### src/rtl/dm_pkg.sv
// DMI request/response payloads shared with the debug module.
package dm;

  typedef struct packed {
    logic [6:0]  addr;
    logic [1:0]  op;
    logic [31:0] data;
  } dmi_req_t;

  typedef struct packed {
    logic [31:0] data;
    logic [1:0]  resp;
  } dmi_resp_t;

endpackage

### src/rtl/wb_dmi_pkg.sv
// Shared types for the Wishbone-to-DMI bridge: FSM states, DMI op and response codes.
package wb_dmi_pkg;

  typedef enum logic [1:0] {
    IDLE = 2'd0,
    REQ  = 2'd1,
    RESP = 2'd2,
    DONE = 2'd3
  } state_e;

  typedef enum logic [1:0] {
    DMI_NOP   = 2'd0,
    DMI_READ  = 2'd1,
    DMI_WRITE = 2'd2
  } dmi_op_e;

  typedef enum logic [1:0] {
    DMI_SUCCESS = 2'd0,
    DMI_FAILED  = 2'd2,
    DMI_BUSY    = 2'd3
  } dmi_resp_e;

endpackage

### src/rtl/wb_if.sv
// Pipelined Wishbone bus, 32-bit data and address.
interface wb_if;
  logic        cyc;
  logic        stb;
  logic        we;
  logic [3:0]  sel;
  logic [31:0] adr;
  logic [31:0] dat_m;
  logic [31:0] dat_s;
  logic        ack;
  logic        err;
  logic        stall;

  modport slave (
    input  cyc, stb, we, sel, adr, dat_m,
    output dat_s, ack, err, stall
  );

  modport master (
    output cyc, stb, we, sel, adr, dat_m,
    input  dat_s, ack, err, stall
  );
endinterface

### src/rtl/wb_dmi_bridge.sv
// Wishbone pipelined slave issuing one DMI request/response per bus access.
// Optional response timeout with DMI flush is enabled by defining WB_DMI_TIMEOUT_EN.
module wb_dmi_bridge
  import wb_dmi_pkg::*;
#(
  parameter int unsigned AddrLsb       = 2,
  parameter int unsigned DmiAddrWidth  = 7,
  parameter int unsigned TimeoutCycles = 1024
) (
  input  logic          clk,
  input  logic          rst,
  wb_if.slave           wbs,
  output logic          dmi_rst_n,
  output logic          dmi_req_valid,
  input  logic          dmi_req_ready,
  output dm::dmi_req_t  dmi_req,
  input  logic          dmi_resp_valid,
  output logic          dmi_resp_ready,
  input  dm::dmi_resp_t dmi_resp
);

  localparam int unsigned CntW = $clog2(TimeoutCycles + 1);

  state_e       r_state, w_state_nxt;
  dm::dmi_req_t r_req, w_req_nxt;
  logic         r_req_valid, w_req_valid_nxt;
  logic         r_resp_ready, w_resp_ready_nxt;
  logic         r_ack, w_ack_nxt;
  logic         r_err, w_err_nxt;
  logic [31:0]  r_dat, w_dat_nxt;
  logic         r_stall, w_stall_nxt;
  logic         r_abort, w_abort_nxt;
  logic [1:0]   r_sync;
  logic         w_flush;
  logic         w_timeout;
  logic         w_ok;
  logic         w_rst_n_nxt;
  logic         w_unused;

  // Byte lanes and out-of-field address bits have no DMI meaning.
  assign w_unused = ^{wbs.sel, wbs.adr};

`ifdef WB_DMI_TIMEOUT_EN
  logic [CntW-1:0] r_cnt;

  // Cleared while idle, so it restarts from zero on every entry into REQ.
  always_ff @(posedge clk or posedge rst) begin
    if (rst) begin
      r_cnt <= '0;
    end else if (r_state == IDLE) begin
      r_cnt <= '0;
    end else if (r_state == REQ || r_state == RESP) begin
      r_cnt <= r_cnt + CntW'(1);
    end
  end

  assign w_timeout = (r_state == REQ || r_state == RESP) && (r_cnt == CntW'(TimeoutCycles));
`else
  logic [CntW-1:0] w_unused_cnt;
  assign w_unused_cnt = '0;
  assign w_timeout    = 1'b0;
`endif

  // Master still wants the result: cycle held and never dropped during the access.
  assign w_ok        = wbs.cyc && !r_abort;
  assign w_rst_n_nxt = w_flush ? 1'b0 : r_sync[0];

  always_comb begin
    w_state_nxt      = r_state;
    w_req_nxt        = r_req;
    w_req_valid_nxt  = 1'b0;
    w_resp_ready_nxt = 1'b0;
    w_ack_nxt        = 1'b0;
    w_err_nxt        = 1'b0;
    w_dat_nxt        = r_dat;
    w_abort_nxt      = r_abort;
    w_flush          = 1'b0;

    unique case (r_state)
      IDLE: begin
        w_abort_nxt = 1'b0;
        if (!r_stall && wbs.cyc && wbs.stb) begin
          w_state_nxt     = REQ;
          w_req_nxt.addr  = wbs.adr[AddrLsb +: DmiAddrWidth];
          w_req_nxt.op    = wbs.we ? DMI_WRITE : DMI_READ;
          w_req_nxt.data  = wbs.dat_m;
          w_req_valid_nxt = 1'b1;
        end
      end
      REQ: begin
        if (!wbs.cyc) w_abort_nxt = 1'b1;
        if (w_timeout) begin
          w_state_nxt = DONE;
          w_err_nxt   = w_ok;
          w_dat_nxt   = '0;
          w_flush     = 1'b1;
        end else if (dmi_req_ready) begin
          w_state_nxt      = RESP;
          w_resp_ready_nxt = 1'b1;
        end else begin
          w_req_valid_nxt = 1'b1;
        end
      end
      RESP: begin
        if (!wbs.cyc) w_abort_nxt = 1'b1;
        if (w_timeout) begin
          w_state_nxt = DONE;
          w_err_nxt   = w_ok;
          w_dat_nxt   = '0;
          w_flush     = 1'b1;
        end else if (dmi_resp_valid) begin
          w_state_nxt = DONE;
          if (dmi_resp.resp == DMI_SUCCESS) begin
            w_ack_nxt = w_ok;
            w_dat_nxt = dmi_resp.data;
          end else begin
            w_err_nxt = w_ok;
            w_dat_nxt = '0;
          end
        end else begin
          w_resp_ready_nxt = 1'b1;
        end
      end
      DONE: begin
        w_state_nxt = IDLE;
      end
      default: begin
        w_state_nxt = IDLE;
      end
    endcase

    w_stall_nxt = !((w_state_nxt == IDLE) && w_rst_n_nxt);
  end

  always_ff @(posedge clk or posedge rst) begin
    if (rst) begin
      r_state      <= IDLE;
      r_req        <= '0;
      r_req_valid  <= 1'b0;
      r_resp_ready <= 1'b0;
      r_ack        <= 1'b0;
      r_err        <= 1'b0;
      r_dat        <= '0;
      r_stall      <= 1'b1;
      r_abort      <= 1'b0;
      r_sync       <= 2'b00;
    end else begin
      r_state      <= w_state_nxt;
      r_req        <= w_req_nxt;
      r_req_valid  <= w_req_valid_nxt;
      r_resp_ready <= w_resp_ready_nxt;
      r_ack        <= w_ack_nxt;
      r_err        <= w_err_nxt;
      r_dat        <= w_dat_nxt;
      r_stall      <= w_stall_nxt;
      r_abort      <= w_abort_nxt;
      r_sync       <= w_flush ? 2'b00 : {r_sync[0], 1'b1};
    end
  end

  assign dmi_rst_n      = r_sync[1];
  assign dmi_req_valid  = r_req_valid;
  assign dmi_req        = r_req;
  assign dmi_resp_ready = r_resp_ready;
  assign wbs.ack        = r_ack;
  assign wbs.err        = r_err;
  assign wbs.dat_s      = r_dat;
  assign wbs.stall      = r_stall;

endmodule

### src/flat_wrapper.sv
// flat-port wrapper written by rule: the top's interface ports become plain ports
module wb_dmi_bridge_flat import wb_dmi_pkg::*;
#(
  parameter int unsigned AddrLsb       = 2,
  parameter int unsigned DmiAddrWidth  = 7,
  parameter int unsigned TimeoutCycles = 1024
)
  (clk, rst, dmi_rst_n, dmi_req_valid, dmi_req_ready, dmi_req, dmi_resp_valid, dmi_resp_ready, dmi_resp, wbs_cyc, wbs_stb, wbs_we, wbs_sel, wbs_adr, wbs_dat_m, wbs_dat_s, wbs_ack, wbs_err, wbs_stall);
  wb_if wbs_i ();
  input  logic clk;
  input  logic rst;
  output logic dmi_rst_n;
  output logic dmi_req_valid;
  input  logic dmi_req_ready;
  output dm::dmi_req_t dmi_req;
  input  logic dmi_resp_valid;
  output logic dmi_resp_ready;
  input  dm::dmi_resp_t dmi_resp;
  input wire logic [$bits(wbs_i.cyc)-1:0] wbs_cyc;
  input wire logic [$bits(wbs_i.stb)-1:0] wbs_stb;
  input wire logic [$bits(wbs_i.we)-1:0] wbs_we;
  input wire logic [$bits(wbs_i.sel)-1:0] wbs_sel;
  input wire logic [$bits(wbs_i.adr)-1:0] wbs_adr;
  input wire logic [$bits(wbs_i.dat_m)-1:0] wbs_dat_m;
  output wire logic [$bits(wbs_i.dat_s)-1:0] wbs_dat_s;
  output wire logic [$bits(wbs_i.ack)-1:0] wbs_ack;
  output wire logic [$bits(wbs_i.err)-1:0] wbs_err;
  output wire logic [$bits(wbs_i.stall)-1:0] wbs_stall;
  assign wbs_i.cyc = wbs_cyc;
  assign wbs_i.stb = wbs_stb;
  assign wbs_i.we = wbs_we;
  assign wbs_i.sel = wbs_sel;
  assign wbs_i.adr = wbs_adr;
  assign wbs_i.dat_m = wbs_dat_m;
  assign wbs_dat_s = wbs_i.dat_s;
  assign wbs_ack = wbs_i.ack;
  assign wbs_err = wbs_i.err;
  assign wbs_stall = wbs_i.stall;
  wb_dmi_bridge #(.AddrLsb(AddrLsb), .DmiAddrWidth(DmiAddrWidth), .TimeoutCycles(TimeoutCycles)) u_core (.clk(clk), .rst(rst), .wbs(wbs_i), .dmi_rst_n(dmi_rst_n), .dmi_req_valid(dmi_req_valid), .dmi_req_ready(dmi_req_ready), .dmi_req(dmi_req), .dmi_resp_valid(dmi_resp_valid), .dmi_resp_ready(dmi_resp_ready), .dmi_resp(dmi_resp));
endmodule
### config.mk
export PLATFORM = ihp-sg13g2
export DESIGN_NAME = wb_dmi_bridge_flat
export DESIGN_NICKNAME = d
export VERILOG_FILES = /design/src/rtl/dm_pkg.sv /design/src/rtl/wb_dmi_pkg.sv /design/src/rtl/wb_if.sv /design/src/rtl/wb_dmi_bridge.sv /design/src/flat_wrapper.sv
export SDC_FILE = /design/constraint.sdc
export NUM_CORES = 1
export LEC_CHECK = 0
export BUFFER_PORTS_ARGS = -buffer_cell sg13g2_buf_2
export CAP_MARGIN = 5
export CORE_MARGIN = 20
export CORE_UTILIZATION = 30
export DETAILED_ROUTE_END_ITERATION = 10
export GPL_TIMING_DRIVEN = 0
export PLACE_DENSITY_LB_ADDON = 0.3
export SYNTH_ARGS = -nofsm -noshare
export SYNTH_HDL_FRONTEND = slang
export SYNTH_SLANG_ARGS = --single-unit
export TNS_END_PERCENT = 20
### constraint.sdc
create_clock -name clk -period 1.65 [get_ports clk]
set_input_delay 0.0825 -clock clk [delete_from_list [all_inputs] [get_ports clk]]
set_output_delay 0.0825 -clock clk [all_outputs]
set_load 0.05 [all_outputs]
## Yosys cells after proc, flatten, opt, wreduce, memory -nomap -nowiden

Index checks and enable logic that the tools add are counted.
W data, S select, Z words.

- Word-level logic and storage cells: 51
- Input port bits: 109
- Bits in registers: 83
- Output and inout bits: 79

- Equal/unequal tests: 4
- Reductions and logical operators: 15
- Mux-type cells: 20

Operators with widths:

| cell | number |
|---|---|
| $mux W32 | 1 |
| $mux W1 | 11 |
| $mux W2 | 4 |
| $pmux W2 S4 | 1 |
| $logic_not A2 Y1 | 3 |
| $pmux W1 S2 | 3 |
| $reduce_and A2 Y1 | 3 |
| $eq A2 B2 Y1 const B | 2 |
| $logic_and A1 B1 Y1 | 4 |
| $logic_not A1 Y1 | 3 |
| $eq A2 B1 Y1 const B | 1 |
| $ne A2 B2 Y1 const B | 1 |
| $reduce_bool A2 Y1 | 1 |
| $reduce_or A2 Y1 | 1 |

## Depth between registers and ports, before layout

- Depth in word-level cells: 8
- Depth in mapped cells: 6
- Gate-level depth less buffers: 3

## Worst setup path after synthesis

Ideal clock, no wire load.

- Path kind: flip-flop to flip-flop
- From: register u_core.r_state[0]
- To: register u_core.r_req (netlist bit u_core.dmi_req[0])
- Required time: 1529 ps
- Buffers on the path: 2
- Setup time: 121 ps
- Clock period less this slack: 843 ps
- Cell stages (with the launch flop): 6
- Slack: 807 ps
- Arrival: 722 ps
- Path through: dfrbpq_1 > nor2_2 > nand4_1 > buf_4 > buf_8 > mux2_1

- Word-level cells in the longest chain between the ends: 2

RTL lines:

| what | line | source |
|---|---|---|
| from (decl) | wb_dmi_bridge.sv:24 | `state_e r_state, w_state_nxt;` |
| from (signal assigned) | wb_dmi_bridge.sv:148 | `r_state <= w_state_nxt;` |
| $logic_not A2 Y1 | wb_dmi_bridge.sv:79 | `unique case (r_state)` |
| $reduce_and A2 Y1 (no line) | - |  |
| to (signal assigned) | wb_dmi_bridge.sv:149 | `r_req <= w_req_nxt;` |
| to (decl) | wb_dmi_bridge.sv:25 | `dm::dmi_req_t r_req, w_req_nxt;` |

No other way between the ends.
A chain may end at the register's enable or synchronous reset.

## Final worst setup path

- From: register u_core.r_state[1]
- To: register u_core.r_ack (netlist: u_core.wbs.ack)

- Word-level cells in the longest chain between the ends: 2

RTL lines:

| what | line | source |
|---|---|---|
| $eq A2 B2 Y1 | wb_dmi_bridge.sv:79 |  |
| $mux W1 | wb_dmi_bridge.sv:79 |  |
| named net u_core.w_ack_nxt | wb_dmi_bridge.sv:28 | `logic r_ack, w_ack_nxt;` |
| to (signal assigned) | wb_dmi_bridge.sv:152 | `r_ack <= w_ack_nxt;` |
| to (decl) | wb_dmi_bridge.sv:28 |  |

The timed path passes the listed nets, and every way through them passes these cells.

==> flow_summary.yaml <==
logic_synthesis:
  synth_area_um2: 5980
  ys_seq_area_share_pct: 68.0
  synthesis.nets: 370
  yosys_warnings: 1
  ys_seq_elements: 83
  syn_area_per_cell_um2: 22.9
  synthDistinctLibCells: 20
  synthFlopType: "dfrbpq_1"
  syn_inst: 261
cells_and_area:
  drive_gt1_share_pct: 33.9
  areaGrowthSynthToFinish_pct: 62.3
  fillers: 1065
  stdcell_area_um2: 9700
  finalNetCount: 653
  multi_input_area_um2: 1690
  diodes: 0
  register_area_um2: 4070
  final_core_util_pct: 50.7
  layout_common_cells: "163 x buf_2, 83 x dfrbpq_1, 77 x dlygate4sd3_1"
  final_common_cell: "buf_2"
die:
  core_area_um2: 19100
  ios: 188
  fp.dieArea_um2: 32800
  initial_utilization_pct: 31.2
  die_y_um: 181
  rows: 36
  n_tap_cell: 0
  die_x_um: 181
global_routing:
  grt_pass1_wl_um: 23500
  antenna_found_initial: 0
  overflow: 0
  first_global_vias: 3164
  grt_max_degree: 17
  track_usage_pct: 6.49
cts:
  ctsRootBufferMaster: "buf_8"
  cts_made_buffers: 17
  ctsResizeCount: 0
  cts_max_path_buffers: 2
  htree_levels: 4
  clk_latency_ps: 290
  clkSinkCount: 83
  tritoncts: "built"
  cts.reportedPaths.clkPinSlew_ps: 30
placed_design:
  port_buffers: 158
  placed_cell_area_um2: 7630
  globalplace.congestion: 0.563
  dpl.hpwl_um: 11700
drt:
  metal2Wirelength_um: 9190
  drt_iter0_drc: 75
  dr.max_layer_used: "Metal4"
  first_pass_iters: 4
  routed-wl-metal3_um: 6150
  wl_per_cell_um: 27.7
  metal4_length_um: 58
  wl_um: 15400
  final_antenna_net_count: 0
  vias: 2803
  viasPerCell: 5.05
  drc: 0
sta:
  setup_violations: 0
  maxClockFrequency_mhz: 719
  fin_crit_ps: 1390
  hold_viol_final: 0
  period_share_pct: 84.3
  tns_ps: 0
  rsz0062_at_grt: "no"
  skew_ps: 4.06
  slew_headroom_pct: 90.1
  final_max_slew_viol_count: 0
  worst_pin_slew_ps: 249
  drv_fanout: 1
power_and_ir_drop:
  switchingPower_mw: 2.92
  netSwitchingFraction_pct: 31.3
  p_int_mw: 6.41
  p_leak_nw: 679
  combPwrFrac_pct: 32.2
  power.density_nw_per_um2: 963
  p_seq_share_pct: 45.1
  clock_power_share_pct: 22.7
  ir_drop_uv: 12600
job:
  max_cap_viol_count: 0
critical_path:
  crit_arrival_ps: 1570
  required_ps: 1820
  path_max_fanout: 8
  crit_type: "reg -> reg"
  crit_path_start_kind: "flip-flop"
  end_kind: "flip-flop"
outcome:
  status: "finished, violations left"
  violations: "fanout limit"
hold_path:
  hp-class: "in -> reg"
## per-stage QoR
stage	power (mW)	setup WS (ps)	instances	hold slack, ps
after floorplan	6.16	637	261	140
after global placement	7.08	253	419	198
after CTS	9.43	239	555	4.68
after detailed placement	7.15	375	448	196
after global routing	9.73	160	555	0.752
final	9.34	259	555	14.7
## power by group through the flow
stage | logic [mW] | registers (mW) | clock network, mW
2_1_floorplan | 0.614 | 5.55 | 0
3_3_place_gp | 2.86 | 4.21 | 0
3_5_place_dp | 2.92 | 4.23 | 0
4_1_cts | 3.04 | 4.22 | 2.17
5_1_grt | 3.19 | 4.29 | 2.25
6_report | 3.00 | 4.21 | 2.12
## critical path, stage by stage (launching register included)
cell and delay (ps):
dfrbpq_1 240, nand3b_1 110, buf_1 100, buf_2 90, buf_1 150, nand2b_1 130, nor3_1 80, dlygate4sd3_1 380
## sequential cells by signal, indices dropped and copies added, names as in the netlist
name,flops
u_core.wbs.err,1
u_core.wbs.dat_s,32
u_core.dmi_req,41
u_core.r_abort,1
u_core.r_sync,2
u_core.wbs.ack,1
u_core.r_state,2
u_core.dmi_resp_ready,1
u_core.dmi_req_valid,1
u_core.wbs.stall,1
## cells in the mapped netlist (2+ instances only)
master	number	area, um^2
dfrbpq_1	83	4070
nand2_1	67	486
mux2_1	41	744
o21ai_1	33	299
buf_1	6	43.5
buf_2	5	45.4
buf_8	4	94.3
nand2b_1	4	36.3
inv_1	3	16.3
nor2_1	3	21.8
nor2_2	2	21.8
nor2b_1	2	18.1
## final cells by class
type,count,area share (%)
buffer,16,2.04
clock buffer,17,7.72
clock inverter,13,0.729
inverter,3,0.187
multi-input combinational,158,17.4
sequential,83,41.9
tie,1,0.0748
timing repair buffer,264,29.9
## final timing paths
path                                              endpoint  cells after the start  slack, ps                        start
setup / recovery                  u_core.wbs.ack$_DFF_PP0_                      7        260  u_core.r_state[1]$_DFF_PP0_
hold / removal                  u_core.r_abort$_DFFE_PP0P_                      4         10                      wbs_cyc
max in group asynchronous   u_core.dmi_req[25]$_DFFE_PP0P_                      6        850                          rst
min in group asynchronous  u_core.wbs.dat_s[2]$_DFFE_PP0P_                      4        290                          rst
setup reg to reg                  u_core.wbs.ack$_DFF_PP0_                      7        260  u_core.r_state[1]$_DFF_PP0_
hold reg to reg                 u_core.r_sync[1]$_DFF_PP0_                      0        200   u_core.r_sync[0]$_DFF_PP0_
## layer usage
metal	track usage (%)	vias up
Metal4	0	0
Metal3	9.45	18
Metal2	17.4	1270
Metal1	-	1515
Metal5	0	-
## kinds of logic (layout without fill, tap and decap cells)
group / count (synthesis) / in the layout / share of synthesized area (%)
muxes: 41 / 41 / 12.4
and+or+nand+nor: 83 / 83 / 10.7
DFF: 83 / 83 / 68.0
AOI/OAI and AO/OA: 34 / 34 / 5.16
buffers and inverters: 19 / 313 / 3.58
other: 1 / 1 / 0.121
## what timing repair did
item / 4_1_cts / 5_1_grt
hold buffers: 77 / 0
setup buffers: 0 / 0
hold endpoints to repair: 75 / 0
Note: power is estimated with default switching activity, not from simulation.
